--- src/rtl/pp_row_accumulator_pkg.sv ---
// Shared definitions for the approximate 16x16 multiplier's row accumulation stage:
// geometry, FSM state encoding and the row-packing helper.
package pp_row_accumulator_pkg;

   localparam int PP_ROWS = 8;
   localparam int PP_W    = 32;

   typedef enum logic [1:0] {
      ST_IDLE  = 2'd0,
      ST_ACCUM = 2'd1,
      ST_FINAL = 2'd2,
      ST_DONE  = 2'd3
   } acc_state_t;

   typedef logic [PP_ROWS-1:0][PP_W-1:0] row_set_t;

   // Row i lands at bit offset i*PP_W of the flat bus.
   function automatic logic [PP_ROWS*PP_W-1:0] pack_rows(input row_set_t rows);
      logic [PP_ROWS*PP_W-1:0] flat_s;
      flat_s = '0;
      for (int i = 0; i < PP_ROWS; i++) begin
         flat_s[i*PP_W +: PP_W] = rows[i];
      end
      return flat_s;
   endfunction

endpackage

--- src/rtl/pp_row_accumulator_csa.sv ---
// W-bit 3:2 carry-save row compressor; the carry vector comes out already shifted
// one column left, and the carry from the top column is dropped.
module csa_row_3to2 #(
   parameter int W = 32
) (
   input  logic [W-1:0] a,
   input  logic [W-1:0] b,
   input  logic [W-1:0] c,
   output logic [W-1:0] sum,
   output logic [W-1:0] carry
);

   logic [W-1:0] maj_s;

   // Bitwise full-adder sum and majority.
   always_comb begin
      maj_s = (a & b) | (a & c) | (b & c);
      sum   = a ^ b ^ c;
      carry = {maj_s[W-2:0], 1'b0};
   end

endmodule

--- src/rtl/pp_row_accumulator.sv ---
// Sequential accumulator: absorbs one partial-product row per cycle into a carry-save
// pair, then resolves it with a single carry-propagate add.
module pp_row_accumulator
   import pp_row_accumulator_pkg::*;
#(
   parameter int ROWS = PP_ROWS,
   parameter int W    = PP_W
) (
   input  logic            clk,
   input  logic            rst_n,
   input  logic            in_valid,
   output logic            in_ready,
   input  logic [ROWS*W-1:0] in_rows,
   output logic            out_valid,
   input  logic            out_ready,
   output logic [W-1:0]    out_data,
   output logic            busy
);

   localparam int IDX_W = (ROWS > 1) ? $clog2(ROWS) : 1;

   acc_state_t        state_r;
   acc_state_t        state_s;
   logic [IDX_W-1:0]  idx_r;
   logic [ROWS*W-1:0] row_buf_r;
   logic [W-1:0]      sum_r;
   logic [W-1:0]      carry_r;
   logic [W-1:0]      row_sel_s;
   logic [W-1:0]      csa_sum_s;
   logic [W-1:0]      csa_carry_s;
   logic              accept_s;
   logic              in_ready_r;
   logic              out_valid_r;
   logic              busy_r;
   logic [W-1:0]      out_data_r;

   assign in_ready  = in_ready_r;
   assign out_valid = out_valid_r;
   assign busy      = busy_r;
   assign out_data  = out_data_r;

   assign accept_s  = in_valid & in_ready_r;
   assign row_sel_s = row_buf_r[idx_r*W +: W];

   csa_row_3to2 #(.W(W)) u_csa (
      .a     (sum_r),
      .b     (carry_r),
      .c     (row_sel_s),
      .sum   (csa_sum_s),
      .carry (csa_carry_s)
   );

   // Next-state decode.
   always_comb begin
      state_s = state_r;
      case (state_r)
         ST_IDLE: begin
            if (accept_s) state_s = ST_ACCUM;
            else          state_s = ST_IDLE;
         end
         ST_ACCUM: begin
            if (idx_r == IDX_W'(ROWS - 1)) state_s = ST_FINAL;
            else                           state_s = ST_ACCUM;
         end
         ST_FINAL: state_s = ST_DONE;
         ST_DONE: begin
            if (out_ready) state_s = ST_IDLE;
            else           state_s = ST_DONE;
         end
         default: state_s = ST_IDLE;
      endcase
   end

   // State register and handshake/status flags, decoded from the next state so
   // they are registered yet change on the same edge as the state.
   always_ff @(posedge clk or negedge rst_n) begin
      if (!rst_n) begin
         state_r     <= ST_IDLE;
         in_ready_r  <= 1'b0;
         out_valid_r <= 1'b0;
         busy_r      <= 1'b0;
      end else begin
         state_r     <= state_s;
         in_ready_r  <= (state_s == ST_IDLE);
         out_valid_r <= (state_s == ST_DONE);
         busy_r      <= (state_s == ST_ACCUM) || (state_s == ST_FINAL);
      end
   end

   // Row buffer, carry-save pair, row index and result register.
   always_ff @(posedge clk or negedge rst_n) begin
      if (!rst_n) begin
         row_buf_r  <= '0;
         sum_r      <= '0;
         carry_r    <= '0;
         idx_r      <= '0;
         out_data_r <= '0;
      end else begin
         case (state_r)
            ST_IDLE: begin
               if (accept_s) begin
                  row_buf_r <= in_rows;
                  sum_r     <= '0;
                  carry_r   <= '0;
                  idx_r     <= '0;
               end
            end
            ST_ACCUM: begin
               sum_r   <= csa_sum_s;
               carry_r <= csa_carry_s;
               idx_r   <= idx_r + IDX_W'(1);
            end
            ST_FINAL: out_data_r <= sum_r + carry_r;
            ST_DONE:  out_data_r <= out_data_r;
            default:  idx_r      <= '0;
         endcase
      end
   end

endmodule

--- config.mk ---
export PLATFORM = ihp-sg13g2
export DESIGN_NAME = pp_row_accumulator
export DESIGN_NICKNAME = d
export VERILOG_FILES = /design/src/rtl/pp_row_accumulator_pkg.sv /design/src/rtl/pp_row_accumulator_csa.sv /design/src/rtl/pp_row_accumulator.sv
export SDC_FILE = /design/constraint.sdc
export NUM_CORES = 1
export LEC_CHECK = 0
export BUFFER_PORTS_ARGS = -buffer_cell sg13g2_buf_2
export CAP_MARGIN = 20
export CORE_MARGIN = 20
export CORE_UTILIZATION = 55
export CTS_CLUSTER_DIAMETER = 30
export DETAILED_ROUTE_END_ITERATION = 10
export GPL_TIMING_DRIVEN = 0
export PLACE_DENSITY = 0.8
export SKIP_CTS_REPAIR_TIMING = 1
export SYNTH_ARGS = -nofsm -noshare
export SYNTH_HDL_FRONTEND = slang
export SYNTH_SLANG_ARGS = --single-unit
--- constraint.sdc ---
create_clock -name clk -period 4.55 [get_ports clk]
set_input_delay 0.455 -clock clk [delete_from_list [all_inputs] [get_ports clk]]
set_output_delay 0.455 -clock clk [all_outputs]
set_load 0.03 [all_outputs]
# After elaboration in Yosys (flattened, before gate mapping)
# Cells that the tools add are included.
[word_totals]
word_cells = 43
out_inout_bits = 35
in_bits = 260
reg_bits = 360
[classes]
n_addsub = 2
shifts = 1
muxes = 9
n_reduce_logical = 6
bitwise_logic = 8
n_eq_ne = 8
[op_table]
columns = ["op", "count"]
rows = [
  ["256-bit by 9-bit variable part select with 32-bit output", 1],
  ["32-bit case mux with 2 select lines", 2],
  ["31-bit bitwise AND", 3],
  ["32-bit XOR", 2],
  ["31-bit OR", 2],
  ["32-bit adder", 1],
  ["32-bit two-way mux", 1],
  ["2-bit == test, second input constant", 4],
  ["2-bit case mux with 4 select lines", 1],
  ["3-bit case mux with 2 select lines", 1],
  ["2-bit by 1-bit == test with 1-bit output, second input constant", 2],
  ["2-bit logical NOT", 2],
  ["2-bit two-way mux", 2],
  ["2-bit AND reduction", 2],
  ["3-bit by 1-bit adder with 3-bit output, second input constant", 1],
  ["3-bit == test, second input constant", 1],
  ["3-bit two-way mux", 1],
  ["2-bit != test, second input constant", 1],
  ["2-bit nonzero test", 1],
  ["1-bit bitwise AND", 1],
  ["1-bit logical OR", 1],
  ["1-bit two-way mux", 1],
]

# Logic depth before layout (Yosys ltp)
# Gate-level depths: netlist (run 1).
[logic_depth]
ltp_word = 5
mapped_depth = 15
depth_no_buf = 12

# Cells and area by module
# From an unflattened synthesis (run 1), not the netlist that was laid out.
[hier_totals]
hier_cells = 1432
area_unflattened_um2 = 32183.0
[modules_own_cells]
columns = ["mod", "instances", "seq_area_each_um2", "cells_per_inst", "area_per_inst_um2"]
rows = [
  ["pp_row_accumulator", 1, 17636.0, 1273, 30508.3],
  ["csa_row_3to2", 1, 0.0, 159, 1674.7],
]

# Worst setup path after synthesis (run 1)
# OpenSTA, ideal clock, no wires.
[synth_path]
kind = "register -> register"
startpoint = "reg sum_r[4]"
endpoint = "reg out_data_r[22] (netlist: out_data[22])"
setup_ns = 0.126
arrival_ns = 1.727
required_time_ns = 4.424
path_buffers = 2
slack_ns = 2.697
stages_incl_launch_ff = 15
synth_period_minus_slack_ns = 1.853
cell_sequence = "dfrbpq_1 buf_16 xor2_1 and3_1 buf_4 a221oi_1 o21ai_1 nand2b_2 a221oi_1 nor3_2 o21ai_1 a21oi_2 o21ai_1 xnor2_1 o21ai_1"
[synth_between]
elab_chain_cells = 1
[synth_lines]
columns = ["item", "line_no", "rtl"]
rows = [
  ["from (decl)", "pp_row_accumulator.sv:26", "logic [W-1:0] sum_r;"],
  ["from (signal assigned)", "pp_row_accumulator.sv:109", "sum_r <= csa_sum_s;"],
  ["32-bit adder", "pp_row_accumulator.sv:113", "ST_FINAL: out_data_r <= sum_r + carry_r;"],
  ["to (signal assigned)", "pp_row_accumulator.sv:113", ""],
  ["to (signal assigned)", "pp_row_accumulator.sv:114", "ST_DONE: out_data_r <= out_data_r;"],
  ["to (decl)", "pp_row_accumulator.sv:35", "logic [W-1:0] out_data_r;"],
]
# No other way between the ends.
# A chain may end at the register's enable or synchronous reset.

# Worst setup path after layout (run 1)
[layout_path]
startpoint = "reg idx_r[2]"
endpoint = "reg sum_r[11]"
[layout_between]
elab_chain_cells = 3
[layout_lines]
columns = ["item", "line_no", "rtl"]
rows = [
  ["from (decl)", "pp_row_accumulator.sv:24", "logic [IDX_W-1:0] idx_r;"],
  ["from (signal assigned)", "pp_row_accumulator.sv:111", "idx_r <= idx_r + IDX_W'(1);"],
  ["256-bit by 9-bit variable part select with 32-bit output", "pp_row_accumulator.sv:43", "assign row_sel_s = row_buf_r[idx_r*W +: W];"],
  ["32-bit XOR", "pp_row_accumulator_csa.sv:18", "sum = a ^ b ^ c;"],
  ["32-bit case mux with 2 select lines", "pp_row_accumulator.sv:99", "case (state_r)"],
]
# No other way between the ends.

==> impl_metrics.py, run 1 <==
metrics = {
    "cells_and_area": {
        "fillers": 2204,
        "multi_input_area_um2": 13900,
        "stdcell_count": 2127,
        "design_area_um2": 42600,
        "finish.utilization": 0.721,
        "n_antenna_cell": 0,
        "area_delta_synth_final_pct": 29.3,
        "nets": 2318,
        "seqCellArea_um2": 17600,
        "drive_above_1_share": 0.230,
    },
    "floorplanning": {
        "design.die.area_um2": 81000,
        "chipHeight_um": 285,
        "die_w_um": 285,
        "io_pins": 295,
        "core_area_um2": 59100,
        "initial_core_util": 0.557,
        "num_rows": 64,
        "nWellTaps": 0,
    },
    "synth": {
        "synth_area_leader_cell": "dfrbpq_1",
        "synth_area_leaders": "dfrbpq_1 (53%), mux2_1 (16%), mux4_1 (7.4%)",
        "yosysUniqueCellTypes": 36,
        "ys_top_cells_by_count": "dfrbpq_1 (359), mux2_1 (292), o21ai_1 (155), buf_1 (124), nand2_1 (112)",
        "synthCells": 1511,
        "syn-cell-area_um2": 32900,
        "yosysSeqAreaShare": 0.534,
        "synth_warnings": 1,
        "synth_top_area_share": 0.534,
        "ys_ff_latch": 359,
        "ys.flop_type": "dfrbpq_1",
        "synth_nets": 1771,
        "yosysMostFrequentCell": "dfrbpq_1",
        "avgSynthCellArea_um2": 21.8,
    },
    "clocking": {
        "cts_buffers": 103,
        "cts.sinks": 359,
        "clk_latency_ps": 420,
        "clk_path_buf_depth": 3,
        "root_buffer": "buf_8",
        "clk_pin_slew_ps": 20,
        "cts_tree": "done",
        "htreeDepth": 4,
    },
    "global_route": {
        "grt_pass1_wl_mm": 126,
        "globalRouteTotalUtil": 0.141,
        "grt.overflow.total": 0,
        "antenna_found_initial": 0,
        "grt_max_degree": 17,
        "grt_pass1_vias": 14800,
    },
    "routing": {
        "drc": 0,
        "drt_iter0_drc": 1156,
        "detail-route-antenna-nets": 0,
        "wl_per_cell_um": 41.6,
        "post_drt_via_cell_ratio": 6.93,
        "vias": 14700,
        "first_pass_iters": 5,
        "drt-total-wl_mm": 88.5,
    },
    "run_status": {
        "outcome": "finished with violations",
        "violations": "max-fanout violations",
    },
    "power": {
        "irDropWorstVdd_mv": 6.61,
        "power_density_nw_per_um2": 423,
        "p_leak_uw": 1.48,
    },
    "timing": {
        "slew_violations": 0,
        "fin_crit_sh": 0.583,
        "finClkSkew_ps": 20.2,
        "hold_viol": 0,
        "worst_pin_slew_ps": 638,
        "fin_setup_tns_ps": 0,
        "setup_viol": 0,
        "period_minus_slack_ps": 2650,
        "fanout_violations": 1,
        "max_freq_ghz": 0.377,
        "worst_slew_margin_rel": 0.746,
        "rsz0062_at_grt": "false",
    },
    "critical_path": {
        "reg2reg_to": "sum_r[11]",
        "r2r-start": "idx_r[2]",
        "reg2reg_depth": 11,
        "rrSetupSlack_ps": 1900,
        "required_ps": 4830,
        "crit_fanout": 8,
        "worst_setup_path_start_kind": "register",
        "critPathKind": "register to register",
        "timing.critical_path.from": "idx_r[2]",
        "crit_path_end_kind": "register",
        "critPathArrivalTime_ps": 2930,
    },
    "min_path": {
        "holdPathStages": 2,
        "hp-class": "primary input to register",
        "holdPathEnd": "row_buf_r[188]",
        "min_from": "in_rows[188]",
    },
    "placement": {
        "post-place-cells": 1953,
        "numPortBuffers": 294,
        "dp_hpwl_mm": 64.7,
        "place_area_um2": 36700,
        "routabilityCongestion": 0.597,
    },
    "flow_run": {
        "max_cap_violations": 0,
    },
}
worst max-delay path by stage:
stage,endpoint,slack [ps],depth (start not counted)
CTS,sum_r[11],1920,11
finish,sum_r[11],1900,11
detailed placement,sum_r[11],1970,11
floorplan,out_data[22],2700,14
global placement,row_buf_r[156],-320,1
global route,sum_r[11],1710,11
power breakdown:
group / switching, µW / total [µW] / internal, µW
Sequential: 542 / 6950 / 6410
Clock: 1430 / 5420 / 3990
Combinational: 2990 / 5650 / 2660
state kept, by name, summed over array words and instances, names as in the netlist:
| name | cells |
|---|---|
| state_r | 2 |
| busy | 1 |
| idx_r | 3 |
| carry_r | 31 |
| row_buf_r | 256 |
| out_valid | 1 |
| sum_r | 32 |
| out_data | 32 |
| in_ready | 1 |
cell families after synthesis:
family	after synthesis	synth area share
compound gates	275	0.0825
xor+xnor	93	0.0410
buf+inv	171	0.0426
flops	359	0.534
mux	356	0.235
simple gates	257	0.0649
layout make-up:
cell class	count	share of cell area
Clock buffer	136	0.133
Timing Repair Buffer	442	0.0878
Clock inverter	38	0.00596
Sequential cell	359	0.413
Buffer	152	0.0305
Inverter	19	0.00243
Multi-Input combinational cell	981	0.327
layer usage:
metal | share of wire | routed length [µm] | vias to the layer above | track usage
Metal2 | 0.50 | 44600 | 7150 | 0.352
Metal1 | - | - | 6885 | -
Metal5 | 0.00055 | 49 | - | 0
Metal4 | 0.070 | 6230 | 12 | 0.0152
Metal3 | 0.42 | 37600 | 691 | 0.213
critical path, stage by stage, from the launching register on:
cell and delay (ps):
dfrbpq_1 170, buf_1 80, buf_1 180, buf_1 350
buf_1 260, buf_1 510, mux4_1 380, mux2_1 210
xnor2_1 130, nor2_1 60, o21ai_1 100, o21ai_1 60
cells in the final DEF, fill, tap and decap left out, drive strengths merged, types with 9 or more instances in the layout:
| master | Yosys | final |
|---|---|---|
| a22oi | 9 | 9 |
| mux4 | 64 | 64 |
| a21oi | 62 | 62 |
| nand2 | 112 | 112 |
| or2 | 15 | 15 |
| nor3 | 17 | 17 |
| and2 | 14 | 14 |
| mux2 | 292 | 292 |
| nor2 | 59 | 59 |
| dfrbpq | 359 | 359 |
| xnor2 | 55 | 55 |
| a21o | 43 | 43 |
| xor2 | 38 | 38 |
| nand3 | 10 | 10 |
| o21ai | 155 | 155 |
| inv | 19 | 57 |
| buf | 152 | 730 |
through the flow:
step,hold WS [ps],worst slack (ps),power [µW]
after floorplan,283,2700,10600
after global placement,271,-320,12000
after detailed placement,275,1970,12300
after CTS,196,1920,17900
after global routing,162,1710,18600
final,228,1900,18000
(Power assumes the default switching activity.)
==> inputs of run 2 (changes only) <==
Clock period 4.55 ns to 2.7 ns, I/O delays scaled along.
==> impl_metrics.py, run 2 (synthesized netlist as in run 1, its figures left out) <==
metrics = {
    "global_route": {
        "grt_max_degree": 17,
        "grt_pass1_vias": 14800,
        "grt_pass1_wl_mm": 126,
        "grt.overflow.total": 0,
        "globalRouteTotalUtil": 0.141,
        "antenna_found_initial": 0,
    },
    "power": {
        "irDropWorstVdd_mv": 11.1,
        "p_leak_uw": 1.46,
        "power_density_nw_per_um2": 707,
    },
    "cells_and_area": {
        "nets": 2347,
        "n_antenna_cell": 0,
        "drive_above_1_share": 0.228,
        "finish.utilization": 0.729,
        "layout_common_cells": "dfrbpq_1 (359), buf_2 (309), mux2_1 (292)",
        "area_delta_synth_final_pct": 30.8,
        "stdcell_count": 2156,
        "largest_register_ffs": 256,
        "final_common_cell": "dfrbpq_1",
        "fillers": 2145,
        "design_area_um2": 43100,
        "regMostFlops": "row_buf_r",
    },
    "clocking": {
        "cts_buffers": 103,
        "clk_pin_slew_ps": 20,
        "clk_latency_ps": 430,
        "htreeDepth": 4,
        "cts.sinks": 359,
        "root_buffer": "buf_8",
        "clk_path_buf_depth": 3,
        "cts_tree": "done",
    },
    "routing": {
        "drt-total-wl_mm": 89.8,
        "wl_metal4_mm": 6.79,
        "wl_per_cell_um": 41.7,
        "wl_metal3_mm": 37.8,
        "drt_iter0_drc": 1238,
        "vias": 15000,
        "drc": 0,
        "first_pass_iters": 5,
        "metal2_length_mm": 45.2,
        "detail-route-antenna-nets": 0,
        "post_drt_via_cell_ratio": 6.94,
    },
    "timing": {
        "fin_setup_tns_ps": 0,
        "rsz0062_at_grt": "false",
        "fin_crit_sh": 0.916,
        "finClkSkew_ps": 38.1,
        "period_minus_slack_ps": 2470,
        "max_freq_ghz": 0.404,
        "setup_viol": 0,
        "worst_pin_slew_ps": 603,
        "slew_violations": 0,
        "setup_ws_ps": 227,
        "fanout_violations": 1,
        "hold_viol": 0,
        "worst_slew_margin_rel": 0.760,
    },
    "critical_path": {
        "cpPeakStageDelay_ps": 360,
        "crit_fanout": 8,
        "cp_cell_sequence": "buf_1 > buf_1 > buf_1 > buf_1 > buf_2 > mux4_1 > mux2_1 > xor2_1 > nor2_1 > o21ai_1 > o21ai_1",
        "critPathArrivalTime_ps": 2740,
        "slowest_stage": "buf_1",
        "crit_path_end_kind": "register",
        "crit_path_frequent_cell": "buf_1",
        "worst_setup_path_start_kind": "register",
        "required_ps": 2970,
        "critPathKind": "register to register",
    },
    "floorplanning": {
        "io_pins": 295,
        "chipHeight_um": 285,
        "num_rows": 64,
        "core_area_um2": 59100,
        "design.die.area_um2": 81000,
        "nWellTaps": 0,
        "die_w_um": 285,
        "initial_core_util": 0.557,
    },
    "placement": {
        "post-place-cells": 1953,
        "place_ws_ps": 124,
        "dp_hpwl_mm": 64.7,
        "place_area_um2": 36700,
        "routabilityCongestion": 0.597,
        "numPortBuffers": 294,
    },
    "run_status": {
        "outcome": "finished with violations",
        "violations": "max-fanout violations",
    },
    "flow_run": {
        "max_cap_violations": 0,
    },
    "min_path": {
        "hp-class": "primary input to register",
    },
}
-- run 2: stage by stage --
stage,hold slack [ps],total power (µW)
after floorplan,283,17900
after global placement,271,20200
after detailed placement,275,20800
after CTS,11.3,30200
after global routing,-82.0,31400
final,34.2,30500
-- run 2: final cells by class --
cell class / count / area, µm² / share of cell area
Inverter: 19 / 103 / 0.00240
Timing Repair Buffer: 471 / 4220 / 0.0980
Clock inverter: 38 / 254 / 0.00590
Multi-Input combinational cell: 981 / 13900 / 0.324
Clock buffer: 136 / 5670 / 0.132
Buffer: 152 / 1300 / 0.0302
Sequential cell: 359 / 17600 / 0.408
-- run 2: metal layers --
metal	track usage	share of wire	vias to the layer above
Metal1	-	-	6939
Metal2	0.352	0.50	7251
Metal3	0.213	0.42	760
Metal4	0.0152	0.076	7
Metal5	0	0.00041	-
-- run 2: final timing paths --
| kind | startpoint | end | slack, ps | cells after the start |
|---|---|---|---|---|
| min in group asynchronous | rst_n | out_data[8] | 630 | 4 |
| min reg2reg | out_data[15] | out_data[15] | 280 | 2 |
| max in group asynchronous | rst_n | sum_r[9] | 1370 | 6 |
| max | idx_r[2] | sum_r[29] | 230 | 11 |
| max reg2reg | idx_r[2] | sum_r[29] | 230 | 11 |
| min | in_rows[4] | row_buf_r[4] | 30 | 2 |
-- run 2: worst max-delay path, delay by kind of cell (launching register included) --
| kind | cells | cell delay, ps |
|---|---|---|
| AO/OA/AOI/OAI | 2 | 200 |
| AND/OR/NAND/NOR | 1 | 90 |
| multiplexers | 2 | 510 |
| buffers and inverters | 5 | 1230 |
| XOR/XNOR | 1 | 150 |
| flip-flops | 1 | 170 |
-- run 2: power by group --
group	internal, µW	switching, µW
sequential	10800	924
clock	6730	2410
combinational	4510	5070
==> inputs of run 3 (changes only) <==
Settings changed: PLACE_DENSITY 0.8 to 0.81, RECOVER_POWER set to 50, SYNTH_HIERARCHICAL set to 1.
==> impl_metrics.py, run 3 <==
metrics = {
    "cells_and_area": {
        "fillers": 2161,
        "seqCellArea_um2": 17600,
        "finish.utilization": 0.726,
        "nets": 2236,
        "multi_input_area_um2": 13300,
        "regMostFlops": "row_buf_r",
        "area_delta_synth_final_pct": 29.7,
        "n_antenna_cell": 0,
        "final_common_cell": "dfrbpq_1",
        "drive_above_1_share": 0.220,
        "layout_common_cells": "dfrbpq_1 (360), mux2_1 (290), buf_2 (262)",
        "largest_register_ffs": 256,
    },
    "timing": {
        "max_freq_ghz": 0.388,
        "rsz0062_at_grt": "false",
        "setup_ws_ps": 123,
        "finClkSkew_ps": 8.18,
        "period_minus_slack_ps": 2580,
        "fin_crit_sh": 0.954,
        "fanout_violations": 1,
        "worst_slew_margin_rel": 0.804,
        "fin_setup_tns_ps": 0,
        "hold_viol": 0,
        "slew_violations": 0,
        "worst_pin_slew_ps": 491,
        "setup_viol": 0,
    },
    "floorplanning": {
        "design.die.area_um2": 79500,
        "core_area_um2": 57500,
        "chipHeight_um": 282,
        "die_w_um": 282,
        "num_rows": 63,
        "initial_core_util": 0.560,
        "nWellTaps": 0,
        "io_pins": 295,
    },
    "clocking": {
        "cts.sinks": 360,
        "cts_buffers": 112,
        "cts_tree": "done",
        "htreeDepth": 4,
        "root_buffer": "buf_8",
        "clk_pin_slew_ps": 20,
        "clk_latency_ps": 410,
        "clk_path_buf_depth": 3,
    },
    "synth": {
        "synth_top_area_share": 0.548,
        "yosysMostFrequentCell": "dfrbpq_1",
        "avgSynthCellArea_um2": 22.5,
        "synth_warnings": 4,
        "ys_ff_latch": 360,
        "syn-cell-area_um2": 32200,
        "synth_nets": 1692,
        "synth_area_leaders": "dfrbpq_1 (55%), mux2_1 (16%), mux4_1 (7.6%)",
        "ys_top_cells_by_count": "dfrbpq_1 (360), mux2_1 (290), xnor2_1 (114), inv_1 (91), nor2_1 (90)",
        "ys.flop_type": "dfrbpq_1",
        "synth_area_leader_cell": "dfrbpq_1",
        "synthCells": 1432,
        "yosysUniqueCellTypes": 35,
        "yosysSeqAreaShare": 0.548,
    },
    "critical_path": {
        "reg2reg_depth": 15,
        "r2r-start": "sum_r[8]",
        "worst_setup_path_start_kind": "register",
        "rrSetupSlack_ps": 120,
        "crit_path_end_kind": "register",
        "crit_fanout": 8,
        "required_ps": 2980,
        "critPathArrivalTime_ps": 2860,
        "reg2reg_to": "out_data[31]",
        "critPathKind": "register to register",
    },
    "min_path": {
        "holdPathEnd": "row_buf_r[18]",
        "min_from": "in_rows[18]",
        "hp-class": "primary input to register",
        "holdPathStages": 2,
    },
    "global_route": {
        "grt.overflow.total": 0,
        "grt_util_metal2": 0.334,
        "globalRouteTotalUtil": 0.129,
        "grt_max_degree": 17,
        "grt_pass1_wl_mm": 116,
        "antenna_found_initial": 0,
        "busiest_layer": "Metal2",
        "use_metal4": 0.00416,
        "grt_pass1_vias": 14000,
        "use_metal3": 0.194,
    },
    "run_status": {
        "violations": "max-fanout violations",
        "outcome": "finished with violations",
    },
    "placement": {
        "dp_hpwl_mm": 60.4,
        "routabilityCongestion": 0.587,
        "place_ws_ps": 136,
        "numPortBuffers": 294,
    },
    "routing": {
        "wl_per_cell_um": 39.3,
        "drt_iter0_drc": 947,
        "drt-total-wl_mm": 80.3,
        "drc": 0,
        "vias": 13700,
        "post_drt_via_cell_ratio": 6.71,
        "detail-route-antenna-nets": 0,
        "first_pass_iters": 5,
    },
    "power": {
        "p_leak_uw": 1.41,
        "irDropWorstVdd_mv": 10.3,
        "p_total_uw": 29900,
        "power_density_nw_per_um2": 717,
    },
    "flow_run": {
        "max_cap_violations": 0,
    },
}
[run 3: layout make-up]
type                    instances  area share
clock inverters                54     0.00978
multi-input cells             889       0.318
inverters                      91      0.0119
clock buffers                 129       0.132
repair buffers                430      0.0865
tie cells                       1    0.000174
flip-flops and latches        360       0.423
plain buffers                  91      0.0184
[run 3: cells by family after synthesis]
kind of cell	after synthesis	synth area share
other	1	0.000226
xor gates and xnor gates	127	0.0573
muxes	354	0.239
and+or+nand+nor	205	0.0522
AOI/OAI and AO/OA	203	0.0638
DFF	360	0.548
buffers and inverters	182	0.0392
[run 3: worst max-delay path by stage]
| stage | from | to | slack (ps) | cells past startpoint |
|---|---|---|---|---|
| after floorplan | carry_r[6] | out_data[31] | 660 | 16 |
| after global placement | rst_n | row_buf_r[14] | -2050 | 1 |
| after detailed placement | idx_r[2] | carry_r[18] | 140 | 11 |
| after CTS | idx_r[2] | carry_r[23] | 50 | 11 |
| after global routing | sum_r[8] | out_data[31] | 1 | 15 |
| final | sum_r[8] | out_data[31] | 120 | 15 |
[run 3: power breakdown]
group	total (µW)	switching, µW	internal, µW
combinational	8660	4230	4430
clock	9070	2450	6620
sequential	12200	1300	10900
total	29900	7980	21900
[run 3: metal layers]
metal / vias up / routed length, µm
Metal2: 6612 / 42700
Metal4: 2 / 3720
Metal3: 493 / 33900
Metal1: 6612 / -
Metal5: - / 18
[run 3: through the flow]
step | hold WS [ps] | area (µm²) | instances
floorplan | 284 | 32200 | 1432
global placement | 271 | 34900 | 1726
detailed placement | 276 | 35800 | 1857
CTS | 14.5 | 41700 | 2040
global route | 4.07 | 41700 | 2045
finish | 53.0 | 41700 | 2045
[run 3: critical path, cell delays in order (launching register included)]
cell	delay [ps]
dfrbpq_1	280
xnor2_1	200
nor2_1	130
a22oi_1	120
nand3_1	140
a221oi_1	320
nand4_1	190
and3_1	130
buf_4	90
a221oi_1	160
or3_1	130
buf_4	100
a221oi_1	70
nor3_2	140
mux2_1	180
nand2b_1	80
